**src/rtl/pipelined_sum_tree.sv**
```systemverilog
// Pipelined NUM_IN-word unsigned adder tree with multi-beat frame accumulation.
// Define SUM_TREE_SAT_EN to clamp the frame sum at its maximum on overflow instead of wrapping.
module pipelined_sum_tree #(
  parameter int unsigned NUM_IN = 16,
  parameter int unsigned DATA_W = 16,
  parameter int unsigned ACC_W  = 4,
  parameter int unsigned CNT_W  = 8,
  localparam int unsigned LEVELS = $clog2(NUM_IN),
  localparam int unsigned TREE_W = DATA_W + LEVELS,
  localparam int unsigned OUT_W  = TREE_W + ACC_W
) (
  input  logic                     clk,
  input  logic                     rst_n,
  input  logic [NUM_IN*DATA_W-1:0] in_data,
  input  logic                     in_last,
  input  logic                     in_valid,
  output logic                     in_ready,
  output logic [OUT_W-1:0]         out_sum,
  output logic [CNT_W-1:0]         out_beats,
  output logic                     out_ovf,
  output logic                     out_valid,
  input  logic                     out_ready
);

  // All tree levels live in one flat vector: level k starts at node 2*NUM_IN - 2*(NUM_IN>>k),
  // so level 0 holds the registered input words and the root sits at node 2*NUM_IN-2.
  localparam int unsigned NODES = 2 * NUM_IN - 1;
  localparam int unsigned ROOT  = 2 * NUM_IN - 2;

  logic                    w_stall;
  logic [NODES*TREE_W-1:0] r_tree;
  logic [LEVELS:0]         r_vld;
  logic [LEVELS:0]         r_lst;
  logic [TREE_W-1:0]       w_root;

  logic [OUT_W-1:0]        r_acc;
  logic [CNT_W-1:0]        r_cnt;
  logic                    r_sticky;
  logic [OUT_W:0]          w_add;
  logic [OUT_W-1:0]        w_acc_nxt;
  logic [CNT_W-1:0]        w_cnt_inc;
  logic                    w_ovf;

  assign w_stall  = out_valid && !out_ready;
  assign in_ready = !w_stall;

  for (genvar gi = 0; gi < NUM_IN; gi++) begin : g_in
    always_ff @(posedge clk or negedge rst_n) begin
      if (!rst_n) begin
        r_tree[gi*TREE_W +: TREE_W] <= '0;
      end else if (!w_stall) begin
        r_tree[gi*TREE_W +: TREE_W] <= TREE_W'(in_data[gi*DATA_W +: DATA_W]);
      end
    end
  end

  for (genvar gk = 1; gk <= LEVELS; gk++) begin : g_lvl
    localparam int unsigned SRC = 2 * NUM_IN - 2 * (NUM_IN >> (gk - 1));
    localparam int unsigned DST = 2 * NUM_IN - 2 * (NUM_IN >> gk);
    for (genvar gi = 0; gi < (NUM_IN >> gk); gi++) begin : g_node
      always_ff @(posedge clk or negedge rst_n) begin
        if (!rst_n) begin
          r_tree[(DST+gi)*TREE_W +: TREE_W] <= '0;
        end else if (!w_stall) begin
          r_tree[(DST+gi)*TREE_W +: TREE_W] <= r_tree[(SRC+2*gi)*TREE_W +: TREE_W]
                                             + r_tree[(SRC+2*gi+1)*TREE_W +: TREE_W];
        end
      end
    end
  end

  always_ff @(posedge clk or negedge rst_n) begin
    if (!rst_n) begin
      r_vld <= '0;
      r_lst <= '0;
    end else if (!w_stall) begin
      r_vld <= {r_vld[LEVELS-1:0], in_valid};
      r_lst <= {r_lst[LEVELS-1:0], in_last};
    end
  end

  assign w_root = r_tree[ROOT*TREE_W +: TREE_W];

  always_comb begin
    w_add     = {1'b0, r_acc} + (OUT_W+1)'(w_root);
    w_ovf     = r_sticky | w_add[OUT_W];
    w_cnt_inc = (r_cnt == '1) ? r_cnt : r_cnt + 1'b1;
`ifdef SUM_TREE_SAT_EN
    // Once the sticky is set the accumulator stays pinned at full scale until the frame ends.
    w_acc_nxt = w_ovf ? '1 : w_add[OUT_W-1:0];
`else
    w_acc_nxt = w_add[OUT_W-1:0];
`endif
  end

  always_ff @(posedge clk or negedge rst_n) begin
    if (!rst_n) begin
      r_acc     <= '0;
      r_cnt     <= '0;
      r_sticky  <= 1'b0;
      out_sum   <= '0;
      out_beats <= '0;
      out_ovf   <= 1'b0;
      out_valid <= 1'b0;
    end else if (!w_stall) begin
      out_valid <= 1'b0;
      if (r_vld[LEVELS]) begin
        if (r_lst[LEVELS]) begin
          out_sum   <= w_acc_nxt;
          out_beats <= w_cnt_inc;
          out_ovf   <= w_ovf;
          out_valid <= 1'b1;
          r_acc     <= '0;
          r_cnt     <= '0;
          r_sticky  <= 1'b0;
        end else begin
          r_acc    <= w_acc_nxt;
          r_cnt    <= w_cnt_inc;
          r_sticky <= w_ovf;
        end
      end
    end
  end

endmodule
```
**config.mk**
```make
export PLATFORM = asap7
export DESIGN_NAME = pipelined_sum_tree
export DESIGN_NICKNAME = d
export VERILOG_FILES = /design/src/rtl/pipelined_sum_tree.sv
export SDC_FILE = /design/constraint.sdc
export NUM_CORES = 2
export LEC_CHECK = 0
export ABC_CLOCK_PERIOD_IN_PS = 745
export BUFFER_PORTS_ARGS = -buffer_cell BUFx4_ASAP7_75t_R
export CAP_MARGIN = 20
export CORE_ASPECT_RATIO = 1.5
export CORE_UTILIZATION = 67
export CORNER = TC
export DETAILED_ROUTE_END_ITERATION = 8
export GPL_TIMING_DRIVEN = 0
export HOLD_SLACK_MARGIN = 15.0
export PLACE_DENSITY = 0.88
export SKIP_CTS_REPAIR_TIMING = 1
export SYNTH_ARGS = -nofsm -noshare
export SYNTH_HDL_FRONTEND = slang
export SYNTH_SLANG_ARGS = --single-unit
```
**constraint.sdc**
```tcl
# times in ps, capacitances in fF
create_clock -name clk -period 745 [get_ports clk]
set_input_delay 111.75 -clock clk [delete_from_list [all_inputs] [get_ports clk]]
set_output_delay 111.75 -clock clk [all_outputs]
set_load 1 [all_outputs]
```
# Word-level counts from Yosys, hierarchy flattened
# Index checks and enable logic that the tools add are counted.
# totals
register_bits	633
inputBits	261
wordCells	71
# classes
add_sub_neg	17
eq_ne	1
n_mux	6
n_bitwise	2
reduce_logical	5
# op_table
cell	count
$add A20 B20 Y20	7
$add A16 B16 Y17	8
$add A24 B20 Y25	1
$mux W24	1
$mux W8	2
$add A8 B1 Y8 const B	1
$eq A8 B8 Y1 const B	1
$mux W1	3
$reduce_and A3 Y1	1
$logic_not A1 Y1	2
$reduce_and A2 Y1	1
$logic_and A1 B1 Y1	1
$not A1 Y1	1
$or A1 B1 Y1	1

# Longest topological paths before layout
# depth
word_depth	4
depth_mapped	11

# Worst setup path after synthesis
# No wires, ideal clock.
# synth_timing
kind	input port to output port
from	input out_ready
to	output in_ready
t_arrival_ps	309.3
required_ps	633.2
slack_ps	324.0
path_stages	6
cell_sequence	BUFx2 -> NOR2x1 -> INVx1 -> BUFx2 -> BUFx2 -> BUFx2
# synth_between
elab_chain_cells	3
# synth_lines
element	line_no	source
start: declaration	22	input logic out_ready
$logic_not A1 Y1	44	assign w_stall = out_valid && !out_ready;
$logic_and A1 B1 Y1	44	
$logic_not A1 Y1	--	
end: declaration	17	output logic in_ready,
# No other way between the ends.

# Worst setup path in the final report
# layout_timing
from	register out_valid
to	output in_ready
# layout_between
elab_chain_cells	2
# layout_lines
element	line_no	source
start: declaration	21	output logic out_valid,
start signal: assignment	104	out_valid <= 1'b0;
start signal: assignment	106	out_valid <= 1'b0;
start signal: assignment	112	out_valid <= 1'b1;
$logic_and A1 B1 Y1	44	
$logic_not A1 Y1	--	
# No other way between the ends.

==> impl_metrics.env <==
export IMPL_p_leak_nw=456
export IMPL_cts_root_buf="BUFx8"
export IMPL_maxSlewViolCount=0
export IMPL_cp_top_family="buffers and inverters"
export IMPL_firstDrtPassIters=6
export IMPL_start_kind="flip-flop"
export IMPL_max_slew_margin_pct=6.79
export IMPL_cts_tree="done"
export IMPL_intPower_mw=4.73
export IMPL_cts_clk_slew_worst_paths_ps=18
export IMPL_avgSynthCellArea_um2=0.148
export IMPL_min_period_over_period_pct=88.4
export IMPL_power_density_mw_per_mm2=11700
export IMPL_fp_dieArea_mm2=0.00101
export IMPL_min_period_ps=658
export IMPL_status="complete, no violations"
export IMPL_drive_above_1_share_pct=42.6
export IMPL_gr_total_overflow=0
export IMPL_grt_pass1_wl_um=19600
export IMPL_port_buffers=294
export IMPL_critPathBufInv=6
export IMPL_synth_distinct_cells=43
export IMPL_synthCells=3994
export IMPL_fin_worst_skew_ps=15.1
export IMPL_area_delta_synth_final_pct=13.5
export IMPL_seq_power_share_pct=26.8
export IMPL_dp_slack_ps=163
export IMPL_cp_arrival_ps=547
export IMPL_grt_usage_pct=15.2
export IMPL_setup_slack_ps=86.6
export IMPL_ys_seq_elements=599
export IMPL_r2r_start="r_tree[500]"
export IMPL_wirelength_um=13000
export IMPL_required_ps=633
export IMPL_syn_area_um2=593
export IMPL_fill_cells=4289
export IMPL_clk_path_buf_depth=3
export IMPL_placed_area_um2=659
export IMPL_fin_area_um2=673
export IMPL_core_um2=877
export IMPL_cpPeakStageDelay_ps=63
export IMPL_ys_warnings_count=1
export IMPL_synth_seq_area_share_pct=38.3
export IMPL_grt_pass1_vias=36600
export IMPL_p_comb_share_pct=64.5
export IMPL_ant_nets=0
export IMPL_io_pins=296
export IMPL_p_clk_share_pct=8.7
export IMPL_antenna_cells=0
export IMPL_wl_m4_um=1350
export IMPL_switchingPower_mw=3.15
export IMPL_start_util_pct=67.6
export IMPL_fmax_ghz=1.52
export IMPL_drv_cap=0
export IMPL_crit_start="out_valid"
export IMPL_setup_violations=0
export IMPL_grt_max_degree=127
export IMPL_crit_path_max_fanout=10
export IMPL_num_rows=134
export IMPL_hp_class="in2async"
export IMPL_m2_length_um=3700
export IMPL_die_h_um=38.4
export IMPL_wl_per_cell_um=2.49
export IMPL_nNetsFinal=5205
export IMPL_die_x_um=26.3
export IMPL_tns_ps=0
export IMPL_gp_congestion=0.620
export IMPL_max_vdd_ir_drop_uv=4100
export IMPL_vias=39800
export IMPL_crit_path_end_kind="primary output"
export IMPL_tightest_slew_ps=298
export IMPL_synthArstFlopShare_pct=100
export IMPL_vias_per_cell=7.63
export IMPL_cts_num_sinks=599
export IMPL_synthFlopType="DFFASRHQNx1"
export IMPL_slowest_stage="INVx1"
export IMPL_cts_buffers=31
export IMPL_drc=0
export IMPL_hold_ws_ps=22.2
export IMPL_clk_latency_ps=111
export IMPL_drt_initial_drc_count=997
export IMPL_finalHoldViolCount=0
export IMPL_crit_type="reg2out"
export IMPL_post_dp_hpwl_um=10500
export IMPL_h_tree_depth=1
export IMPL_final_cell_mix="599 x DFFASRHQNx1, 599 x TIEHIx1, 586 x NAND2x1"
export IMPL_dr_wl_m3_um=7480
export IMPL_path_common_cell="BUFx2"
export IMPL_path_cells="BUFx2 > NOR2x1 > INVx1 > BUFx2 > BUFx2 > BUFx2 > BUFx4"
export IMPL_rsz0062_at_grt="no"
export IMPL_switching_share_pct=40.0
layer usage:
layer  part of all wire [%]  track usage, %  vias up
M7                     0.13           0.181        -
M6                    0.039          0.0487        6
M5                      3.2            3.24        9
M4                       10            2.72      306
M3                       58            37.2     2513
M2                       29            29.7    22300
M1                        -               -    14700
sequential cells by signal, indices dropped and copies added (netlist names), 5 cells and up:
name	cells
r_acc	24
r_lst	5
w_root	20
r_tree	502
out_beats	8
r_cnt	8
out_sum	24
r_vld	5
power by group through the flow:
stage	Sequential (mW)	Combinational, mW	Clock, mW
2_1_floorplan	2.03	4.47	0
3_3_place_gp	2.12	4.97	0
3_5_place_dp	2.13	5.04	0
4_1_cts	2.10	5.05	0.681
5_1_grt	2.14	5.24	0.707
6_report	2.11	5.08	0.683
worst paths after layout:
kind,endpoint,slack (ps),depth (start not counted)
worst min-delay path,r_tree[226],22,2
max in group asynchronous,r_acc[22],444,4
worst min register to register,r_lst[2],57,1
worst max register to register,r_tree[576],290,11
worst max-delay path,in_ready,87,7
min in group clk,r_tree[234],25,2
per-stage QoR:
stage / utilization [%] / instances / power [mW]
CTS: 76.7 / 5215 / 7.83
detailed placement: 75.1 / 5159 / 7.16
global placement: 74.9 / 5154 / 7.10
finish: 76.7 / 5217 / 7.88
global route: 76.7 / 5217 / 8.09
floorplan: - / 4592 / 6.49
layout make-up:
cell class	count	area, um2	area share [%]
plain buffers	162	11.8	1.76
flip-flops and latches	599	227	33.7
multi-input cells	3076	347	51.6
tie cells	599	26.2	3.89
inverters	156	6.82	1.01
well taps	268	7.81	1.16
clock buffers	40	11.3	1.68
clock inverters	16	2.32	0.345
repair buffers	301	32.5	4.83
Yosys cell counts, types with 9 or more instances:
cell,instances,area [um2]
DFFASRHQNx1,599,227
NAND2x1,586,51.3
OA21x2,350,35.7
XOR2x2,277,44.4
OAI21x1,246,28.7
MAJx2,239,31.4
XNOR2x2,214,34.3
OR2x2,203,17.8
AND2x2,180,15.7
AO21x1,175,15.3
BUFx2,162,11.8
INVx1,156,6.82
NOR2x1,140,12.2
OR3x1,75,6.56
OA211x2,57,6.65
AOI21x1,54,6.30
AND3x1,41,3.59
AND4x1,28,2.86
OA31x2,26,5.69
OR4x1,25,2.55
OA22x2,23,3.35
AO221x1,22,3.21
FAx1,18,3.67
OAI22x1,16,2.33
AO22x1,10,1.31
AOI211x1,10,1.75
NOR3x1,10,1.60
OR5x1,10,1.17
AO211x2,9,2.10
cell families after synthesis:
kind of cell	count (synthesis)	share of synthesized area [%]
simple gates	1309	19.7
compound gates	1015	19.5
buf+inv	318	3.14
xor+xnor	495	13.4
flops	599	38.3
other cells	1	0.00738
fa+ha+maj	257	5.91
Note: power is estimated with default switching activity, not from simulation.
